--- src/rtl/muldiv_pkg.sv ---
// muldiv_pkg: RV32M funct3 codes, multiply/divide FSM state encoding and
// the operation-class helper shared by the ex_muldiv slice.
package muldiv_pkg;

  localparam logic [2:0] MD_MUL    = 3'd0;
  localparam logic [2:0] MD_MULH   = 3'd1;
  localparam logic [2:0] MD_MULHSU = 3'd2;
  localparam logic [2:0] MD_MULHU  = 3'd3;
  localparam logic [2:0] MD_DIV    = 3'd4;
  localparam logic [2:0] MD_DIVU   = 3'd5;
  localparam logic [2:0] MD_REM    = 3'd6;
  localparam logic [2:0] MD_REMU   = 3'd7;

  typedef enum logic [1:0] {
    ST_IDLE = 2'd0,
    ST_BUSY = 2'd1,
    ST_DONE = 2'd2
  } md_state_t;

  // DIV/DIVU/REM/REMU all have funct3[2] set.
  function automatic logic is_div(input logic [2:0] funct3);
    return funct3[2];
  endfunction

endpackage

--- src/rtl/md_div_core.sv ---
// md_div_core: one restoring-division step on unsigned magnitudes.
// Shifts the next dividend bit (quo MSB) into the partial remainder and
// subtracts the divisor when it fits, shifting the quotient bit into quo.
module md_div_core #(
  parameter int unsigned XLEN = 32
) (
  input  logic [XLEN-1:0] rem,
  input  logic [XLEN-1:0] quo,
  input  logic [XLEN-1:0] divisor,
  output logic [XLEN-1:0] rem_nxt,
  output logic [XLEN-1:0] quo_nxt
);

  logic [XLEN:0] shifted;

  // Trial subtract; the difference always fits XLEN bits since shifted < 2*divisor.
  always_comb begin
    shifted = {rem, quo[XLEN-1]};
    if (shifted >= {1'b0, divisor}) begin
      rem_nxt = shifted[XLEN-1:0] - divisor;
      quo_nxt = {quo[XLEN-2:0], 1'b1};
    end else begin
      rem_nxt = shifted[XLEN-1:0];
      quo_nxt = {quo[XLEN-2:0], 1'b0};
    end
  end

endmodule

--- src/rtl/ex_muldiv.sv ---
// ex_muldiv: iterative RV32M multiply/divide unit for the EX stage.
// Works on operand magnitudes in unsigned 2*XLEN registers and applies the
// sign at the end. Optional macro MULDIV_FAST_MUL_EN makes MUL* single-cycle.
module ex_muldiv
  import muldiv_pkg::*;
#(
  parameter int unsigned XLEN  = 32,
  parameter int unsigned CNT_W = 6
) (
  input  logic            clk,
  input  logic            cpurst,
  input  logic            md_valid,
  input  logic [2:0]      md_funct3,
  input  logic [XLEN-1:0] md_op1,
  input  logic [XLEN-1:0] md_op2,
  input  logic            ex_hold,
  input  logic            flush,
  output logic            mult_stall,
  output logic [XLEN-1:0] md_result,
  output logic            md_result_valid,
  output logic            md_busy
);

  localparam logic [CNT_W-1:0] LAST_STEP = CNT_W'(XLEN - 1);
  localparam logic [XLEN-1:0]  MOST_NEG  = {1'b1, {(XLEN-1){1'b0}}};

  md_state_t          state;
  logic [CNT_W-1:0]   cnt;
  logic [2:0]         f_r;
  logic               neg_q, neg_r;
  logic [2*XLEN-1:0]  acc, acc_nxt, b_reg, b_nxt;
  logic [XLEN-1:0]    a_reg, a_nxt;
  logic               op1_signed, op2_signed, s1, s2;
  logic [XLEN-1:0]    mag1, mag2;
  logic               direct;
  logic [XLEN-1:0]    direct_val;
  logic [XLEN-1:0]    rem_step, quo_step;
  logic [XLEN-1:0]    final_res;

  // Sign-correct and select the architectural result from a magnitude result.
  // Multiply/quotient negate on differing signs; remainder follows the dividend.
  function automatic logic [XLEN-1:0] fin(input logic [2:0] f, input logic [2*XLEN-1:0] w,
                                          input logic nq, input logic nr);
    logic [2*XLEN-1:0] p;
    logic [XLEN-1:0]   q, r, res;
    p = nq ? -w : w;
    q = nq ? -w[XLEN-1:0] : w[XLEN-1:0];
    r = nr ? -w[2*XLEN-1:XLEN] : w[2*XLEN-1:XLEN];
    case (f)
      MD_MUL:                        res = p[XLEN-1:0];
      MD_MULH, MD_MULHSU, MD_MULHU:  res = p[2*XLEN-1:XLEN];
      MD_DIV, MD_DIVU:               res = q;
      default:                       res = r;
    endcase
    return res;
  endfunction

  // Operand decode: signedness, magnitudes and ops that finish without iterating.
  always_comb begin
    op1_signed = (md_funct3 == MD_MULH) || (md_funct3 == MD_MULHSU) ||
                 (md_funct3 == MD_DIV)  || (md_funct3 == MD_REM);
    op2_signed = (md_funct3 == MD_MULH) || (md_funct3 == MD_DIV) || (md_funct3 == MD_REM);
    s1   = op1_signed & md_op1[XLEN-1];
    s2   = op2_signed & md_op2[XLEN-1];
    mag1 = s1 ? -md_op1 : md_op1;
    mag2 = s2 ? -md_op2 : md_op2;
    direct     = 1'b0;
    direct_val = '0;
    if (is_div(md_funct3)) begin
      if (md_op2 == '0) begin
        direct     = 1'b1;
        direct_val = ((md_funct3 == MD_DIV) || (md_funct3 == MD_DIVU)) ? '1 : md_op1;
      end else if (((md_funct3 == MD_DIV) || (md_funct3 == MD_REM)) &&
                   (md_op1 == MOST_NEG) && (md_op2 == '1)) begin
        direct     = 1'b1;
        direct_val = (md_funct3 == MD_DIV) ? MOST_NEG : '0;
      end
    end
`ifdef MULDIV_FAST_MUL_EN
    else begin
      direct     = 1'b1;
      direct_val = fin(md_funct3, {{XLEN{1'b0}}, mag1} * {{XLEN{1'b0}}, mag2}, s1 ^ s2, s1);
    end
`endif
  end

  md_div_core #(.XLEN(XLEN)) u_div (
    .rem     (acc[2*XLEN-1:XLEN]),
    .quo     (acc[XLEN-1:0]),
    .divisor (b_reg[XLEN-1:0]),
    .rem_nxt (rem_step),
    .quo_nxt (quo_step)
  );

  // One radix-2 step: restoring divide on {rem,quo}, or shift-add multiply into acc.
  always_comb begin
    if (is_div(f_r)) begin
      acc_nxt = {rem_step, quo_step};
      b_nxt   = b_reg;
      a_nxt   = a_reg;
    end else begin
      acc_nxt = acc + (a_reg[0] ? b_reg : '0);
      b_nxt   = b_reg << 1;
      a_nxt   = a_reg >> 1;
    end
    final_res = fin(f_r, acc_nxt, neg_q, neg_r);
  end

  // Control FSM with datapath registers; flush wins over any new md_valid.
  always_ff @(posedge clk) begin
    if (cpurst) begin
      state           <= ST_IDLE;
      cnt             <= '0;
      md_result       <= '0;
      md_result_valid <= 1'b0;
      f_r             <= MD_MUL;
      neg_q           <= 1'b0;
      neg_r           <= 1'b0;
      acc             <= '0;
      b_reg           <= '0;
      a_reg           <= '0;
    end else if (flush) begin
      state           <= ST_IDLE;
      cnt             <= '0;
      md_result_valid <= 1'b0;
    end else begin
      case (state)
        ST_IDLE: begin
          if (md_valid) begin
            f_r   <= md_funct3;
            neg_q <= s1 ^ s2;
            neg_r <= s1;
            cnt   <= '0;
            acc   <= is_div(md_funct3) ? {{XLEN{1'b0}}, mag1} : '0;
            b_reg <= is_div(md_funct3) ? {{XLEN{1'b0}}, mag2} : {{XLEN{1'b0}}, mag1};
            a_reg <= mag2;
            if (direct) begin
              md_result       <= direct_val;
              md_result_valid <= 1'b1;
              state           <= ST_DONE;
            end else begin
              state <= ST_BUSY;
            end
          end
        end
        ST_BUSY: begin
          acc   <= acc_nxt;
          b_reg <= b_nxt;
          a_reg <= a_nxt;
          cnt   <= cnt + CNT_W'(1);
          if (cnt == LAST_STEP) begin
            md_result       <= final_res;
            md_result_valid <= 1'b1;
            state           <= ST_DONE;
          end
        end
        ST_DONE: begin
          if (!ex_hold) begin
            md_result_valid <= 1'b0;
            state           <= ST_IDLE;
          end
        end
        default: state <= ST_IDLE;
      endcase
    end
  end

  assign mult_stall = !cpurst && !flush &&
                      (((state == ST_IDLE) && md_valid) || (state == ST_BUSY));
  assign md_busy    = !cpurst && (state != ST_IDLE);

endmodule

--- config.mk ---
export PLATFORM = ihp-sg13g2
export DESIGN_NAME = ex_muldiv
export DESIGN_NICKNAME = d
export VERILOG_FILES = /design/src/rtl/muldiv_pkg.sv /design/src/rtl/md_div_core.sv /design/src/rtl/ex_muldiv.sv
export SDC_FILE = /design/constraint.sdc
export NUM_CORES = 1
export LEC_CHECK = 0
export BUFFER_PORTS_ARGS = -buffer_cell sg13g2_buf_4
export CAP_MARGIN = 15
export CORE_MARGIN = 24
export CORE_UTILIZATION = 59
export CTS_CLUSTER_SIZE = 4
export DETAILED_ROUTE_END_ITERATION = 8
export GPL_TIMING_DRIVEN = 0
export PLACE_DENSITY_LB_ADDON = 0.05
export SETUP_SLACK_MARGIN = 0.2
export SYNTH_ARGS = -nofsm -noshare
export SYNTH_HDL_FRONTEND = slang
export SYNTH_HIERARCHICAL = 1
export SYNTH_SLANG_ARGS = --single-unit
--- constraint.sdc ---
create_clock -name clk -period 4 [get_ports clk]
set_input_delay 0.4 -clock clk [delete_from_list [all_inputs] [get_ports clk]]
set_output_delay 0.4 -clock clk [all_outputs]
set_load 0.05 [all_outputs]
==> results.md, run 1 <==
- First-pass DRT Iterations: 9
- First DRT Iteration DRCs: 4881
- Die width: 338 µm
- Htree depth: 3
- Initial antenna violation count: 0
- Pin count of the biggest net entering global routing: 9
- Post-synthesis mux area share: 0.0157
- Slew Viols, Final: 0
- Multi-input gate area: 0.0339 mm²
- Synth top area share: 0.204
- Hold Path Class: in2reg
- Worst Setup EP: md_result[23]
- XOR/XNOR Fraction of Synth Area: 0.0917
- Number of global-route vias before repair: 33600
- Clock Tree Root: buf_16
- DP Wirelength: approximately 150000 µm
- Switching power: 2.16 mW
- Highest cell delay on the worst timing path: ~0.23 ns
- Die ar.: around 0.11 mm²
- Reg area: 0.0101 mm²
- Clk network pwr share: 0.411
- Max-fanout violation count: 1
- Die Y: approximately 340 µm
- Share of cells above drive strength 1: 0.139
- Number of fill cells in the layout: between 3000 and 4000
- Synthesis Warnings: 4
- Sw Share: 0.267
- Avg Inst Size Synth: roughly 12 µm²
- Fmax: 0.201 GHz
- Synth Flop Type: dfrbpq_1
- Crit end category: flop
- Clock Skews: 0.104 ns
- Final Cycle Share: 1.24
- Clock Sinks: approximately 210
- Synth-to-layout area growth: 25.9%
- Critical-path top delay cell: dfrbpq_2
- Hold Vio Cnt, Final: 0
- Synth Register Bits: 206
- Simple-gate share of the synthesized area: 0.351
- Top post-synthesis cells by area: dfrbpq_1, o21ai_1, nand2_1, nor2_1, buf_1
- Cell Pwr Density: 130 mW/mm²
- Final ANT Viol Nets: 0
- Placed inst area: 0.0541 mm²
- Yosys cell types: 42
- Remaining DRCs: 1
- Final #Nets: 5343
- Outcome: finished with violations
- Static leakage: 1730 nW
- Seq/Total Area, Yosys: 0.204
- Reg2reg setup slack: -0.97 ns
- Crit path top cell by count: buf_2
- Setup ws final: -0.970 ns
- Skew-Pair Late Insertion Delay: 0.39 ns
- First-pass GRT wire length: 268000 µm
- IO Port Bufs: 71
- Gate power share: 0.225
- Gate count of the mapped netlist: about 4300
- Seq pwr share: 0.364
- Peak VDD IR: 5.55 mV
- Clock buffer depth: 3
- R2R Path Start: b_reg[17]
- Worst-path clk slew: 0.02 ns
- Drt wl/cell: between 30 and 40 µm
- Num CTS Buffers: 61
- Worst relative slew slack: 0.715
- Total of max-cap violations: 0
- Boundary Pins: 107
- Post-Syn Area: 0.0496 mm²
- RSZ-0062 raised after global routing: yes
- RR Endpoint: md_result[23]
- Crit path required time: 4.22 ns
- Core ar.: 0.0832 mm²
- Final hold slack: 0.272 ns
- Core Rows: 76
- Post-synthesis compound-gate area fraction: 0.214
- Overall global routing resource usage: 0.212
- CTS tree: built
- Initial core utilization: 0.596
- Reg2Reg Depth: 51
- Final Routed Wirelength: 193000 µm
- Worst Tran Pin Value: 0.715 ns
- Grt total ovfl: 0
- Vias per inst: 7.13
- Final setup viols: 36
- Final GP Congestion: 0.633
- # Taps: 0
- Post-Layout Inst Area: 0.0624 mm²
- CP max FO: 4
- CTS Hold Bufs: 0
- Combinational family with the most area after synthesis: simple AND/OR/NAND/NOR gates
- Crit. Startpoint: b_reg[17]
- Type of the worst setup path: reg2reg
- Final min period: 4.97 ns
- Failing checks: DRC, fanout limit, setup timing
- Total internal power: roughly 5.9 mW
- CP arrival: 5.19 ns
- Via Count: around 38000
- Post-synth top area cell: dfrbpq_1
- Worst setup SP type: flop
==> logic make-up after synthesis <==
| kind of cell | Yosys count |
|---|---|
| compound gates | 1038 |
| xor+xnor | 313 |
| buf+inv | 715 |
| flops | 206 |
| mux | 43 |
| other cells | 1 |
| simple gates | 1980 |
==> placed cells by master (no fill, tap or decap), drive strengths merged <==
master	n
and3	55
o21ai	402
nor2b	132
nor2	429
nand3b	31
a21o	70
or3	36
inv	128
xor2	133
or4	22
a22oi	141
tiehi	206
buf	1360
nand4	72
mux2	43
nand2	515
nor4	53
xnor2	180
antennanp	1
nand3	187
or2	71
a21oi	296
nor3	136
dfrbpq	206
a221oi	129
and2	121
and4	24
nand2b	96
==> power by group through the flow <==
| stage | logic [mW] | clock network [mW] | registers, mW |
|---|---|---|---|
| 3_5_place_dp | 1.45 | 0 | 2.96 |
| 2_1_floorplan | 0.938 | 0 | 2.93 |
| 5_1_grt | 1.90 | 3.41 | 2.95 |
| 6_report | 1.82 | 3.33 | 2.95 |
| 3_3_place_gp | 1.37 | 0 | 2.96 |
| 4_1_cts | 1.64 | 3.30 | 2.94 |
==> cells in the mapped netlist, types with 2 or more instances <==
master    number
nand3b_1      31
nor4_2        12
buf_1        405
a21o_1        70
nand4_1       72
mux2_1        43
a22oi_1      141
and3_1        54
a21oi_1      295
nor2b_2        2
nand3_1      187
xnor2_1      180
a221oi_1     129
nor2_2         2
nor4_1        41
buf_8         20
or3_1         36
nand2_2       19
buf_2        112
or4_1         22
xor2_1       133
or2_1         71
nand2_1      496
nor2_1       427
nor3_1       135
nor2b_1      130
dfrbpq_1     206
buf_16         7
inv_1        125
and4_1        23
o21ai_1      402
nand2b_1      95
buf_4         44
and2_1       121
==> layout make-up <==
class                   instances  area share
clock buffers                  65      0.0473
clock inverters                 1    0.000116
multi-input cells            3374       0.543
plain buffers                 588      0.0946
diodes                          1   0.0000872
tie cells                     206      0.0240
repair buffers                707       0.116
flip-flops and latches        206       0.163
inverters                     127      0.0120
==> critical path: cells and delay by family, from the launching register on <==
kind / cells / cell delay [ns]
AOI/OAI and AO/OA: 8 / 0.93
and+or+nand+nor: 7 / 0.72
DFF: 1 / 0.23
xor gates and xnor gates: 2 / 0.21
buffers and inverters: 34 / 2.72
==> routing by layer <==
metal	routed length [µm]	track usage	up-vias	part of all wire
Metal1	-	-	16500	-
Metal2	71400	0.456	16900	0.37
Metal3	78700	0.319	3784	0.41
Metal4	39100	0.0854	340	0.20
Metal5	4300	0.00973	-	0.022
==> worst min-delay path by stage <==
stage	from	end	slack (ns)	depth (start not counted)
finish	ex_hold	state[1]	0.27	3
global route	ex_hold	state[1]	0.23	3
CTS	ex_hold	state[1]	0.26	3
detailed placement	md_result[24]	md_result[24]	0.29	2
global placement	md_result[24]	md_result[24]	0.28	2
floorplan	cnt[4]	cnt[4]	0.27	2
==> through the flow <==
stage / power [mW] / std cells / setup TNS (ns) / util / setup slack, ns
floorplan: 3.86 / 4501 / 0 / - / 0.204
global placement: 4.32 / 4572 / -35.14 / 0.626 / -0.762
detailed placement: 4.41 / 4850 / -401.52 / 0.651 / -4.03
CTS: 7.89 / 5212 / -2.17 / 0.736 / -0.151
global route: 8.27 / 5274 / -25.07 / 0.750 / -0.981
finish: 8.10 / 5275 / -22.36 / 0.750 / -0.970
==> what timing repair did <==
item,4_1_cts,5_1_grt
pin swaps,138,91
gates resized for setup,338,180
endpoints found under the setup margin,188,115
setup buffers,296,62
Power figures use the tool's default switching activity.
==> run 2: changes to the inputs <==
Settings changed: ABC_AREA set to 1, CORE_UTILIZATION 59 to 58, CTS_CLUSTER_DIAMETER set to 120.
==> run 2 against run 1 <==
The flow finishes with violations (setup timing). Critical path depth is 28 higher. Synthesized cell count shrank 23%. Sequential share of layout area grew 3.6 points. Critical path type unchanged.
==> results.md, run 2 <==
- Placed Cells: 3767 (-22%)
- Synth top area share: 0.268 (+0.0645)
- Core ar.: 0.0635 mm² (-24%)
- CTS tree: built
- Peak VDD IR: 8.69 mV (+56%)
- Initial core utilization: 0.593 (-0.00297)
- Final Routed Wirelength: 148000 µm (-23%)
- Reg area: 0.0101 mm² (-0.36%)
- Remaining DRCs: 0 (-1)
- Avg Inst Size Synth: 11.4 µm² (-1.2%)
- Commonest non-fill, non-tap cell in the layout: buf_1
- Multi-input gate area: 0.0229 mm² (-32%)
- Die Y: 303 µm (-10%)
- Metal4 WL post-DR: 32500 µm (-17%)
- Synthesis Warnings: 4 (unchanged)
- Synth Register Bits: 206 (unchanged)
- Final min period: 6.96 ns (+1.99 ns)
- Count leader, synth: nand2_1
- Synth cell count leaders: nand2_1, a21oi_1, inv_1
- Initial antenna violation count: 0 (unchanged)
- Die width: 303 µm (-10%)
- First-pass DRT Iterations: 6 (-3)
- Setup ws final: -2.96 ns (-1.99 ns)
- Drt wl/cell: 33.2 µm (-9.4%)
- Worst Tran Pin Value: 0.498 ns (-0.217 ns)
- RSZ-0062 raised after global routing: yes
- Final Cycle Share: 1.74 (+0.498)
- Cell Pwr Density: 159 mW/mm² (+23%)
- Seq/Total Area, Yosys: 0.268 (+0.0645)
- Htree depth: 3 (unchanged)
- # Taps: 0 (unchanged)
- Final ANT Viol Nets: 0 (unchanged)
- Num CTS Buffers: 61 (unchanged)
- Commonest cells after routing, fill and taps aside: buf_1, nand2_1, a21oi_1
- Core Rows: 66 (-13%)
- Final #Nets: 4519 (-15%)
- Clock buffer depth: 3 (unchanged)
- Crit path top cell by count: buf_1
- Hold Path Class: in2reg
- Top Layer Used: Metal5
- Clock Tree Root: buf_8
- Final GP Congestion: 0.583 (-7.9%)
- Number of global-route vias before repair: 24300 (-28%)
- Die ar.: 0.0917 mm² (-20%)
- First DRT Iteration DRCs: 4244 (-13%)
- Ant. Diodes: 0 (-1)
- Crit end category: flop
- First-pass GRT wire length: 182000 µm (-32%)
- Gate count of the mapped netlist: 3302 (-23%)
- Worst-path clk slew: 0.02 ns (about the same)
- Metal3 wire len: 56100 µm (-29%)
- Crit path required time: 4.22 ns (about the same)
- Fmax: 0.144 GHz (-29%)
- Post-Syn Area: 0.0376 mm² (-24%)
- Share of cells above drive strength 1: 0.172 (+0.0328)
- Top post-synthesis cells by area: dfrbpq_1, a21oi_1, nand2_1, nor2_1, inv_1
- DP Wirelength: 98600 µm (-34%)
- Synth Flop Type: dfrbpq_1
- Worst setup SP type: flop
- CP max FO: 6 (+2)
- Static leakage: 1200 nW (-31%)
- Clock Skews: 0.0180 ns (-0.0860 ns)
- Overall global routing resource usage: 0.174 (-0.0382)
- Final setup TNS: -100.27 ns (-77.91 ns)
- Post-synth top area cell: dfrbpq_1
- Type of the worst setup path: reg2reg
- Highest cell delay on the worst timing path: 0.23 ns (about the same)
- Final setup viols: 52 (+44%)
- Number of fill cells in the layout: 2605 (-34%)
- Vias per inst: 6.78 (-4.9%)
- IO Port Bufs: 99 (+39%)
- Worst relative slew slack: 0.802 (+0.0866)
- Critical-path top delay cell: nand3_1
- Synth-to-layout area growth: 35.1%
- Via Count: 30200 (-20%)
- Yosys cell types: 39 (-7.1%)
- Final cell count without fillers: 4460 (-15%)
- Hold Vio Cnt, Final: 0 (unchanged)
- Total of max-cap violations: 0 (unchanged)
- Boundary Pins: 107 (unchanged)
- Skew-Pair Late Insertion Delay: 0.35 ns (-0.04 ns)
- Pin count of the biggest net entering global routing: 11 (+2)
- Failing checks: setup timing
- Clock Sinks: 206 (unchanged)
- Routed Metal2 length: 57300 µm (-20%)
- Grt total ovfl: 0 (unchanged)
- Outcome: finished with violations
- CP arrival: 7.18 ns (+1.99 ns)
- Max-fanout violation count: 0 (-1)
- Slew Viols, Final: 0 (unchanged)
run 2: cell count changes after synthesis, sizes merged, moves of 67 or more:
| cell | before | now |
|---|---|---|
| and2 | 121 | 23 |
| inv | 127 | 440 |
| o21ai | 402 | 227 |
| a21oi | 296 | 494 |
| or2 | 71 | 1 |
| nor2b | 132 | 43 |
| a22oi | 141 | 52 |
| buf | 588 | 242 |
| xor2 | 133 | 35 |
| nor3 | 136 | 69 |
run 2: final cells by class:
type,instances,share of cell area
multi-input cells,2413,0.451
flip-flops and latches,206,0.199
repair buffers,877,0.160
clock buffers,75,0.0555
plain buffers,242,0.0550
inverters,440,0.0505
tie cells,206,0.0294
clock inverters,1,0.000143
run 2: report_power, final:
group          switching, mW  total [mW]  internal (mW)
logic                   1.23        1.96          0.732
clock network          0.931        3.14           2.21
registers             0.0850        3.00           2.92
run 2: stage by stage:
| stage | setup slack, ns | hold WS (ns) | utilization | power [mW] | area [µm²] |
|---|---|---|---|---|---|
| 2_1_floorplan | -0.892 | 0.273 | - | 3.85 | 39200 |
| 3_3_place_gp | -1.70 | 0.290 | 0.641 | 4.26 | 40700 |
| 3_5_place_dp | -2.85 | 0.293 | 0.659 | 4.36 | 41800 |
| 4_1_cts | -1.64 | 0.240 | 0.738 | 7.61 | 46800 |
| 5_1_grt | -3.02 | 0.217 | 0.801 | 8.23 | 50900 |
| 6_report | -2.96 | 0.269 | 0.801 | 8.10 | 50900 |
run 2: metal layers:
metal	vias up	global-route usage
Metal3	3404	0.261
Metal2	13400	0.394
Metal1	13100	-
Metal4	420	0.0588
Metal5	-	0.000665
run 2: path summary, 6_finish.rpt:
path | start | end | slack [ns] | cells past startpoint
max | acc[32] | md_result[21] | -2.96 | 79
min | md_funct3[2] | b_reg[5] | 0.27 | 3
max reg2reg | acc[32] | md_result[21] | -2.96 | 79
min reg2reg | cnt[5] | cnt[5] | 0.30 | 2
run 2: cells by family after synthesis:
family,share of synthesized area
compound gates,0.223
xor+xnor,0.0590
buf+inv,0.138
flops,0.268
mux,0.000482
other cells,0.000193
simple gates,0.311
run 2: repair_timing:
action                                  in CTS  in global routing
hold buffers                                 0                  0
resized for setup                           98                314
pin swaps                                   43                118
setup buffers                              243                373
endpoints found under the setup margin     161                136
run 2: critical path: cells and delay by family (launching register included):
kind,cells,cell delay (ns)
DFF,1,0.19
and+or+nand+nor,15,1.56
AOI/OAI and AO/OA,6,0.53
xor gates and xnor gates,1,0.12
buffers and inverters,57,4.40
